==> config.mk <==
export PLATFORM = ihp-sg13g2
export DESIGN_NAME = fetch_queue
export DESIGN_NICKNAME = d
export VERILOG_FILES = /design/src/rtl/fetch_queue.sv
export SDC_FILE = /design/constraint.sdc
export NUM_CORES = 1
export LEC_CHECK = 0
export BUFFER_PORTS_ARGS = -buffer_cell sg13g2_buf_1
export CAP_MARGIN = 10
export CELL_PAD_IN_SITES_DETAIL_PLACEMENT = 2
export CELL_PAD_IN_SITES_GLOBAL_PLACEMENT = 2
export CORE_MARGIN = 18
export CORE_UTILIZATION = 30
export CTS_CLUSTER_SIZE = 8
export DETAILED_ROUTE_END_ITERATION = 7
export GPL_ROUTABILITY_DRIVEN = 0
export HOLD_SLACK_MARGIN = 0.15
export PLACE_DENSITY = 0.73
export RECOVER_POWER = 25
export SYNTH_ARGS = -nofsm -noshare
export SYNTH_HDL_FRONTEND = slang
export SYNTH_SLANG_ARGS = --single-unit
==> constraint.sdc <==
create_clock -name clk -period 1.6 [get_ports clk]
set_input_delay 0.16 -clock clk [delete_from_list [all_inputs] [get_ports clk]]
set_output_delay 0.16 -clock clk [all_outputs]
set_load 0.01 [all_outputs]
==> src/rtl/fetch_queue.sv <==
// fetch_queue: two-wide circular instruction buffer between fetch and decode.
// Define FETCH_QUEUE_BYPASS_EN to let an empty queue forward valid_in straight to the outputs.
`default_nettype none

module fetch_queue #(
  parameter int WIDTH = 32,
  parameter int DEPTH = 8
) (
  input  logic                    clk,
  input  logic                    rst,
  input  logic [1:0]              valid_in,
  input  logic [1:0][WIDTH-1:0]   pc_in,
  input  logic [1:0][WIDTH-1:0]   instr_in,
  output logic                    ready_out,
  output logic [1:0]              valid_out,
  output logic [1:0][WIDTH-1:0]   pc_out,
  output logic [1:0][WIDTH-1:0]   instr_out,
  input  logic [1:0]              deq_cnt,
  input  logic                    flush,
  output logic [$clog2(DEPTH):0]  count
);

  localparam int PW = $clog2(DEPTH);
  localparam int CW = PW + 1;

  logic [PW-1:0]         head_q, head_d, tail_q, tail_d, head_p1;
  logic [CW-1:0]         count_q, count_d, avail;
  logic [WIDTH-1:0]      pc_mem    [DEPTH];
  logic [WIDTH-1:0]      instr_mem [DEPTH];

  logic [1:0][WIDTH-1:0] cpc, cinstr;
  logic [1:0]            enq, deq_req, deq, skip, wr_n;
  logic                  byp;
  logic [1:0]            wr_en;
  logic [1:0][PW-1:0]    wr_addr;
  logic [1:0][WIDTH-1:0] wr_pc, wr_instr;

  assign ready_out = (count_q <= CW'(DEPTH - 2));
  assign count     = count_q;

  // Compaction: the oldest valid slot always lands in compacted slot 0.
  assign cpc[0]    = valid_in[0] ? pc_in[0]    : pc_in[1];
  assign cpc[1]    = pc_in[1];
  assign cinstr[0] = valid_in[0] ? instr_in[0] : instr_in[1];
  assign cinstr[1] = instr_in[1];

  assign enq     = ready_out ? ({1'b0, valid_in[0]} + {1'b0, valid_in[1]}) : 2'd0;
  assign deq_req = (deq_cnt == 2'd3) ? 2'd2 : deq_cnt;

`ifdef FETCH_QUEUE_BYPASS_EN
  assign byp = (count_q == '0) && !flush;
`else
  assign byp = 1'b0;
`endif

  // While bypassing, decode consumes compacted slots directly; only the rest is stored.
  assign avail = count_q + (byp ? CW'(enq) : '0);
  assign deq   = (CW'(deq_req) > avail) ? avail[1:0] : deq_req;
  assign skip  = byp ? deq : 2'd0;
  assign wr_n  = flush ? 2'd0 : (enq - skip);

  always_comb begin
    for (int k = 0; k < 2; k++) begin
      wr_en[k]    = (2'(k) < wr_n);
      wr_addr[k]  = tail_q + PW'(k);
      wr_pc[k]    = cpc[skip[0] | 1'(k)];
      wr_instr[k] = cinstr[skip[0] | 1'(k)];
    end
  end

  always_comb begin
    head_d  = head_q;
    tail_d  = tail_q;
    count_d = count_q;
    if (flush) begin
      head_d  = '0;
      tail_d  = '0;
      count_d = '0;
    end else begin
      head_d  = head_q + (byp ? '0 : PW'(deq));
      tail_d  = tail_q + PW'(wr_n);
      count_d = count_q + CW'(wr_n) - (byp ? '0 : CW'(deq));
    end
  end

  always_ff @(posedge clk or negedge rst) begin
    if (!rst) begin
      head_q  <= '0;
      tail_q  <= '0;
      count_q <= '0;
    end else begin
      head_q  <= head_d;
      tail_q  <= tail_d;
      count_q <= count_d;
    end
  end

  always_ff @(posedge clk) begin
    for (int k = 0; k < 2; k++) begin
      if (wr_en[k]) begin
        pc_mem[wr_addr[k]]    <= wr_pc[k];
        instr_mem[wr_addr[k]] <= wr_instr[k];
      end
    end
  end

  assign head_p1 = head_q + PW'(1);

  always_comb begin
    valid_out    = {count_q >= CW'(2), count_q != '0};
    pc_out[0]    = pc_mem[head_q];
    pc_out[1]    = pc_mem[head_p1];
    instr_out[0] = instr_mem[head_q];
    instr_out[1] = instr_mem[head_p1];
    if (byp) begin
      valid_out = (enq == 2'd2) ? 2'b11 : ((enq == 2'd1) ? 2'b01 : 2'b00);
      pc_out    = cpc;
      instr_out = cinstr;
    end
  end

endmodule

`default_nettype wire

### Word-level counts from Yosys, hierarchy flattened

Memory sizes are Yosys's and may differ from the RTL's.
Cells that the tools add are included.

* logic and storage cells: 32
* RAM bits: 512
* output and inout port bits: 135
* memories: 2
* bits in registers: 10

Memory list
* instr_mem: words 8, bits a word 32, read ports 2, clocked after memory_dff 0, write ports 2, line 29 `logic [WIDTH-1:0] instr_mem [DEPTH];`
* pc_mem: words 8, bits a word 32, read ports 2, clocked after memory_dff 0, write ports 2, line 28 `logic [WIDTH-1:0] pc_mem [DEPTH];`

* reduce and logical (&&, ||, !) cells: 1
* mux-type cells: 13
* $add $sub $neg: 7
* $lt $le $gt $ge: 5
* eq/ne operators: 1

Operators with widths (number)
* 32-bit two-way mux: 2
* 2-bit two-way mux: 4
* 3-bit by 1-bit adder with 3-bit output (second input constant): 2
* 3-bit by 2-bit adder with 3-bit output: 2
* 3-bit two-way mux: 2
* 4-bit by 2-bit adder with 4-bit output: 1
* 4-bit by 2-bit >= comparator with 1-bit output (second input constant): 1
* 2-bit by 4-bit greater-than comparator with 1-bit output: 1
* 4-bit by 3-bit <= comparator with 1-bit output (second input constant): 1
* 1-bit by 2-bit < comparator with 1-bit output (first input constant): 2
* 1-bit two-way mux: 4
* 4-bit two-way mux: 1
* 4-bit nonzero test: 1
* 4-bit by 2-bit subtractor with 4-bit output: 1
* 1-bit by 1-bit adder with 2-bit output: 1
* 2-bit equality test (second input constant): 1

### Depth between registers and ports, before layout

Gate-level depths: netlist (run 1).

* depth after elaboration: 6
* mapped depth: 10
* mapped depth without buffers: 6

### Worst setup path after synthesis (run 1)

Ideal clock, no wire load.

* path type: reg2reg
* start: register count_q[1] (netlist: count[1])
* end: memory pc_mem[1][1]
* cell stages (with the launch flop): 11
* library setup time: 0.122 ns
* arrival time: 1.221 ns
* setup slack: 0.257 ns
* cells stage by stage: dfrbpq_1 buf_16 nand3_1 buf_2 nand4_1 buf_8 nor4_2 or2_1 buf_16 buf_8 o21ai_1

RTL lines
* start: declaration: line 27 `logic [CW-1:0] count_q, count_d, avail;`
* start signal: assignment: line 94 `count_q <= count_d;`
* end: declaration: line 28

==> results of run 1 <==
## sequential cells by signal, indices dropped and copies added, names as in the netlist
register	count
head_q	3
count	4
instr_mem	256
pc_mem	256
tail_q	3
## tightest hold or removal path: stages
cell	delay, ns
buf_1	0.07
buf_1	0.17
a22oi_1	0.10
o21ai_1	0.05
## metrics by stage
step | setup TNS, ns | area (um2)
4_1_cts | -13.95 | 74800
5_1_grt | -77.44 | 75200
3_3_place_gp | -0.344 | 66600
2_1_floorplan | 0 | 61100
6_report | -22.77 | 75200
3_5_place_dp | -13.82 | 66600
## cells in the final DEF, fill, tap and decap left out, types with 4 or more instances in the layout
cell type,n
mux2_2,20
tiehi,512
nand4_1,5
a22oi_1,529
nand3_1,7
buf_4,76
a21oi_2,24
nor3_2,6
nor2_2,21
inv_1,455
buf_1,362
a21o_1,5
nand2_1,209
or2_1,6
nor3_1,5
nor4_1,4
buf_16,157
dlygate4sd3_1,39
nand2_2,17
nor2_1,125
a21oi_1,112
buf_2,258
mux2_1,74
dfrbpq_1,519
xnor2_1,9
mux4_1,126
o21ai_1,750
buf_8,232
## timing repair
action / CTS / global route
hold buffers: 39 / 0
gates resized for setup: 500 / 62
pin swaps: 57 / 33
hold endpoints to repair: 135 / 0
setup buffers: 30 / 21
setup endpoints to repair: 154 / 469
## layer usage
layer / share of wire (%) / vias up / global-route usage, %
Metal5: 0.014 / - / 0
Metal4: 2.4 / 4 / 0.324
Metal3: 44 / 511 / 16.9
Metal2: 54 / 14500 / 25.8
Metal1: - / 14700 / -
## final cells by class
class                      count  area (um2)
inverter                     458        2510
fill                       12500      115000
timing repair buffer        1026       14900
clock buffer                  98        4450
sequential                   522       25600
multi-input combinational   2073       24100
tie                          512        3720
## how the worst max path moves through the flow
stage / start / end / slack [ns] / depth (start not counted)
final: flush / instr_mem[6][4] / -0.14 / 10
after global placement: flush / instr_mem[4][25] / -0.02 / 9
after global routing: head_q[1] / pc_out[48] / -0.24 / 8
after floorplan: count[1] / pc_mem[1][1] / 0.26 / 10
after CTS: head_q[1] / instr_out[56] / -0.17 / 9
after detailed placement: head_q[1] / pc_out[63] / -0.27 / 8
## power groups by stage
stage	Clock [W]	Sequential, W	Combinational, W
detailed placement	0	0.0259	0.0212
global route	0.0141	0.0261	0.0285
CTS	0.0136	0.0258	0.0257
floorplan	0	0.0253	0.0135
global placement	0	0.0257	0.0206
finish	0.0135	0.0258	0.0263
## logic make-up after synthesis
kind of cell,count (synthesis),share of synthesized area [%]
AO/OA/AOI/OAI,1422,24.2
XOR/XNOR,10,0.253
buffers and inverters,899,13.9
flip-flops,522,44.6
multiplexers,220,11.3
other,1,0.0126
AND/OR/NAND/NOR,421,5.74
==> metrics.md, run 1 <==
| Metric | Value |
|---|---|
| Outcome | `finished, violations left` |
| Failing checks | `max-fanout violations, negative setup slack` |
| R2R Path Start | `tail_q[1]` |
| GR Overflow Total | `0` |
| Synth warn | `1` |
| Count of pins over their slew limit | `0` |
| Setup slack, reg-to-reg | `-0.07 ns` |
| Post-Syn Area | `~57000 um2` |
| Endpoint of the worst-slack reg-to-reg timing path | `pc_mem[4][3]` |
| Hold Vio Cnt, Final | `0` |
| Initial antenna violation count | `1` |
| Cells after Synth | `3495` |
| Min setup slack post-route | `-0.140 ns` |
| Hold path cells | `4` |
| Fin Hold WS | `0.237 ns` |
| Initial detailed-routing violation count | `~1500` |
| Clock Sinks | `about 520` |
| PortBufs | `between 200 and 300` |
| Clock Root Buffer | `buf_16` |
| CP Launch Type | `primary input` |
| Final nets | `just under 5000` |
| Final core occ | `about two fifths` |
| Residual DRC count | `0` |
| Setup slack after placement | `-0.270 ns` |
| Die area | `between 200000 and 250000 um2` |
| First-pass GRT wire length | `around 270000 um` |
| Share of the synthesized area in the top cell type | `44.6%` |
| Area delta synth->final | `31.0%` |
| WL Metal2 | `roughly 100000 um` |
| Max rail drop VDD | `between 20 and 25 mV` |
| IO Pins | `270` |
| Sw frac | `between 20% and 30%` |
| Crit path capture type | `flop` |
| Hold path start | `pc_in[39]` |
| Clock-pin slew on the worst setup and hold paths | `approximately 0.020 ns` |
| First-pass DRT Iterations | `5` |
| Worst slew margin | `between 80% and 90%` |
| CTS tree | `built` |
| Initial Util | `~30%` |
| CTS H-tree depth | `4` |
| Routed wl Metal3 | `about 80000 um` |
| Routed vias | `between 20000 and 30000` |
| Wirelength per Cell | `39.8 um` |
| Core Area | `approximately 190000 um2` |
| Leading cell types by count after synthesis | `o21ai_1, a22oi_1, dfrbpq_1, inv_1, nand2_1` |
| Hold endpoint | `pc_mem[2][7]` |
| Seq pwr share | `around 40%` |
| Clock latency on the worst-skew pair | `around 0.35 ns` |
| Fin crit share | `109%` |
| Final setup violation count | `around 370` |
| Internal power | `0.0464 W` |
| R2R depth | `8` |
| Fmax | `0.575 GHz` |
| Kind of cell adding the most delay to the critical path | `buffers and inverters` |
| Tmin final | `~1.7 ns` |
| Most numerous cell in the Yosys netlist | `o21ai_1` |
| Die extent in y | `473 um` |
| CP required | `about 1.8 ns` |
| Clock network power share | `20.6%` |
| Leakage | `7670 nW` |
| Syn_area_per_cell | `16.4 um2` |
| Rows | `115` |
| Ant diodes | `0` |
| Area contributors post-synth | `dfrbpq_1, o21ai_1, a22oi_1` |
| DRT Wirelength | `187000 um` |
| Sequential element share of the synthesized area | `between 40 and 50%` |
| Peak fanout along the critical path | `8` |
| # Taps | `0` |
| DIE WIDTH | `approximately 470 um` |
| CP bufs+invs | `5` |
| Crit-path cells | `dlygate4sd3_1 > buf_1 > nor2_1 > nand4_1 > buf_2 > nor2_1 > or2_1 > buf_2 > buf_8 > o21ai_1` |
| Final ANT Viol Nets | `0` |
| Most used flip-flop cell after synthesis | `dfrbpq_1` |
| Critical path class | `in2reg` |
| Unrepaired setup endpoints after global routing | `true` |
| Placed insts | `around 4500` |
| Worst Tran Pin Value | `approximately 0.32 ns` |
| Yosys reg bits | `~520` |
| Share of cells above drive strength 1 | `between 10% and 20%` |
| Pwr per Cell Area | `approximately 870 nW/um2` |
| Arr. time, crit path | `~2.0 ns` |
| Largest net degree at the start of global routing | `17` |
| Hpwl dp | `between 100000 and 150000 um` |
| Hold WC Path Type | `in2reg` |
| Max Root-Sink Buffers | `3` |
| Post-synth top area cell | `dfrbpq_1` |
| Max cap viols | `0` |
| Final Skew | `approximately 0.008 ns` |
| Unique cell type count in the Yosys netlist | `37` |
| Vias in the first global route | `32000` |
| Post-route insts no fill | `4689` |
| Comb power frac | `40.0%` |
| Metal4 wire length | `approximately 4500 um` |
| Via-to-Cell Ratio | `6.35` |
| Max incr delay on CP | `around 0.35 ns` |
| NetSw | `around 0.019 W` |
| GRT Total Usage | `10.5%` |
| CTS buffer count | `between 80 and 90` |
| CP max-delay cell | `dlygate4sd3_1` |
| Overall Power | `roughly 0.066 W` |
| Max-fanout violation count | `1` |
No activity file was read; power rests on OpenSTA's default activity.
==> inputs of run 2 (changes only) <==
--- a/config.mk
+++ b/config.mk
@@ -5,6 +5,7 @@
 export SDC_FILE = /design/constraint.sdc
 export NUM_CORES = 1
 export LEC_CHECK = 0
+export ABC_AREA = 1
 export BUFFER_PORTS_ARGS = -buffer_cell sg13g2_buf_1
 export CAP_MARGIN = 10
 export CELL_PAD_IN_SITES_DETAIL_PLACEMENT = 2
@@ -15,7 +16,7 @@
 export DETAILED_ROUTE_END_ITERATION = 7
 export GPL_ROUTABILITY_DRIVEN = 0
 export HOLD_SLACK_MARGIN = 0.15
-export PLACE_DENSITY = 0.73
+export PLACE_DENSITY = 0.75
 export RECOVER_POWER = 25
 export SYNTH_ARGS = -nofsm -noshare
 export SYNTH_HDL_FRONTEND = slang
==> run 2 against run 1 <==
- setup slack worse by 0.11 ns
- cell area is 5.2% higher
- non-clock buffer count is 179 higher
- the flow still finishes with violations (max-fanout violations, negative setup slack)
- highest routed layer unchanged
- wire length is 24% higher
==> metrics.md, run 2 <==
| Metric | Value |
|---|---|
| Crit-path cells | `buf_2 > nor2_2 > buf_8 > buf_16 > buf_16 > buf_2 > buf_8 > a22oi_1 > and2_1 > a22oi_1 > buf_2 > buf_8` |
| Routed vias | `about 35000` |
| Clock latency on the worst-skew pair | `approximately 0.35 ns` |
| Wirelength per Cell | `45.9 um` |
| Endpoint of the worst-slack reg-to-reg timing path | `instr_mem[1][7]` |
| Share of cells above drive strength 1 | `between 10% and 20%` |
| Min setup slack post-route | `-0.247 ns` |
| Initial antenna violation count | `1` |
| Clock Root Buffer | `buf_16` |
| Core Area | `181000 um2` |
| Most used flip-flop cell after synthesis | `dfrbpq_1` |
| Max cap viols | `0` |
| CP required | `1.44 ns` |
| Hold Vio Cnt, Final | `0` |
| Cells after Synth | `approximately 3600` |
| Post-synth top area cell | `dfrbpq_1` |
| Hold path cells | `5` |
| Most frequent cells in the layout | `a22oi_1, o21ai_1, dfrbpq_1, tiehi, inv_1` |
| Max rail drop VDD | `between 20 and 25 mV` |
| PortBufs | `between 200 and 300` |
| Share of the synthesized area in the top cell type | `a little under half` |
| # Taps | `0` |
| Max incr delay on CP | `between 0.2 and 0.25 ns` |
| Seq pwr share | `roughly two fifths` |
| Max-fanout violation count | `1` |
| First-pass GRT wire length | `approximately 320000 um` |
| Final nets | `between 5000 and 6000` |
| Hold endpoint | `pc_mem[5][14]` |
| Pwr per Cell Area | `just under 900 nW/um2` |
| CP Launch Type | `flop` |
| Max Root-Sink Buffers | `3` |
| IO Pins | `270` |
| Overall Power | `0.0686 W` |
| Initial Util | `a little under a third` |
| Die extent in y | `approximately 460 um` |
| Final ANT Viol Nets | `0` |
| R2R depth | `11` |
| Setup slack, reg-to-reg | `-0.15 ns` |
| DIE WIDTH | `~460 um` |
| Fin crit share | `115%` |
| Clock network power share | `between 10% and 20%` |
| Failing checks | `max-fanout violations, negative setup slack` |
| Rows | `about 110` |
| Hold WC Path Type | `in2reg` |
| R2R Path Start | `count[3]` |
| Hold path start | `pc_in[14]` |
| Via-to-Cell Ratio | `6.94` |
| Outcome | `finished, violations left` |
| Arr. time, crit path | `around 1.7 ns` |
| First-pass DRT Iterations | `5` |
| Post-Syn Area | `~55000 um2` |
| Leading cell types by count after synthesis | `a22oi_1, o21ai_1, dfrbpq_1, inv_1, nor2_1` |
| CP max-delay cell | `dfrbpq_2` |
| Sw frac | `32.0%` |
| Area delta synth->final | `44.3%` |
| Largest net degree at the start of global routing | `17` |
| Die area | `~210000 um2` |
| Count of pins over their slew limit | `0` |
| Residual DRC count | `0` |
| Final Skew | `between 0.015 and 0.02 ns` |
| Critical path class | `reg2out` |
| Tmin final | `around 1.8 ns` |
| CTS tree | `built` |
| Worst slew margin | `a little under nine tenths` |
| Vias in the first global route | `approximately 36000` |
| Final core occ | `43.8%` |
| Unrepaired setup endpoints after global routing | `true` |
| Yosys reg bits | `522` |
| Unique cell type count in the Yosys netlist | `31` |
| Clock Sinks | `between 500 and 600` |
| Comb power frac | `between 40% and 50%` |
| DRT Wirelength | `~230000 um` |
| CTS H-tree depth | `4` |
| Internal power | `around 0.047 W` |
| Crit path capture type | `output pin` |
| Fmax | `0.541 GHz` |
| Most numerous cell in the Yosys netlist | `a22oi_1` |
| Setup slack after placement | `-0.303 ns` |
| CP bufs+invs | `8` |
| NetSw | `0.0219 W` |
| GR Overflow Total | `0` |
| Synth warn | `1` |
| Area contributors post-synth | `dfrbpq_1, a22oi_1, o21ai_1` |
| CTS buffer count | `83` |
| Leakage | `~7000 nW` |
| Sequential element share of the synthesized area | `46.7%` |
| GRT Total Usage | `13.1%` |
| Final setup violation count | `~370` |
| Kind of cell adding the most delay to the critical path | `buffers and inverters` |
| Clock-pin slew on the worst setup and hold paths | `0.03 ns` |
| Hpwl dp | `approximately 170000 um` |
| Initial detailed-routing violation count | `approximately 2900` |
| Ant diodes | `0` |
| Syn_area_per_cell | `15.1 um2` |
| Peak fanout along the critical path | `7` |
| Most common cell after layout, fill and taps aside | `a22oi_1` |
| Worst Tran Pin Value | `around 0.35 ns` |
[run 2: worst max-delay path by stage]
stage,from,end,slack [ns],cells after the start
2_1_floorplan,count[1],pc_mem[3][10],0.32,14
3_3_place_gp,count[3],pc_mem[5][6],-0.18,11
3_5_place_dp,count[3],instr_mem[5][31],-0.30,11
4_1_cts,head_q[1],instr_out[47],-0.20,11
5_1_grt,head_q[1],instr_out[49],-0.39,12
6_report,head_q[1],instr_out[49],-0.25,12
[run 2: area by class of cell]
type,instances,area [um2]
fillers,11700,102000
flip-flops and latches,522,25600
multi-input cells,2194,22700
repair buffers,1205,19800
clock buffers,98,4450
tie cells,512,3720
inverters,501,2840
[run 2: repair_timing]
| item | CTS | global route |
|---|---|---|
| gates resized for setup | 606 | 178 |
| endpoints found under the setup margin | 431 | 560 |
| pin swaps | 122 | 139 |
| setup buffers | 53 | 69 |
| hold buffers | 39 | 3 |
| endpoints found under the hold margin | 58 | 10 |
[run 2: tightest hold or removal path: stages]
cell,delay [ns]
buf_1,0.05
nand2b_1,0.07
nand2b_1,0.08
buf_1,0.10
o21ai_1,0.06
[run 2: cells by family (layout without fill, tap and decap cells)]
| logic type | count (synthesis) | count (layout) | synth area share (%) |
|---|---|---|---|
| and+or+nand+nor | 593 | 593 | 9.17 |
| other | 1 | 512 | 0.0133 |
| xor gates and xnor gates | 3 | 3 | 0.0795 |
| buffers and inverters | 922 | 1804 | 13.1 |
| muxes | 24 | 24 | 0.795 |
| AOI/OAI and AO/OA | 1574 | 1574 | 30.2 |
| DFF | 522 | 522 | 46.7 |
[run 2: through the flow]
stage	hold slack, ns	instance area (um2)	std cells	TNS [ns]
6_report	0.217	79100	5032	-31.17
5_1_grt	0.154	79100	5032	-97.51
4_1_cts	0.150	77100	4972	-15.62
3_5_place_dp	0.305	67100	4786	-35.47
3_3_place_gp	0.300	67100	4785	-12.94
2_1_floorplan	0.257	58500	4150	0
[run 2: power groups by stage]
stage	combinational (W)	clock (W)	sequential, W
2_1_floorplan	0.0109	0	0.0254
6_report	0.0284	0.0136	0.0267
4_1_cts	0.0263	0.0135	0.0264
3_3_place_gp	0.0201	0	0.0264
5_1_grt	0.0303	0.0140	0.0270
3_5_place_dp	0.0207	0	0.0265
[run 2: routing by layer]
layer / up-vias / routed length, um / GRT usage, %
Metal4: 27 / 14000 / 0.675
Metal5: - / 112 / 0.0314
Metal2: 17500 / 116000 / 31.8
Metal1: 15800 / - / -
Metal3: 1585 / 101000 / 21.0
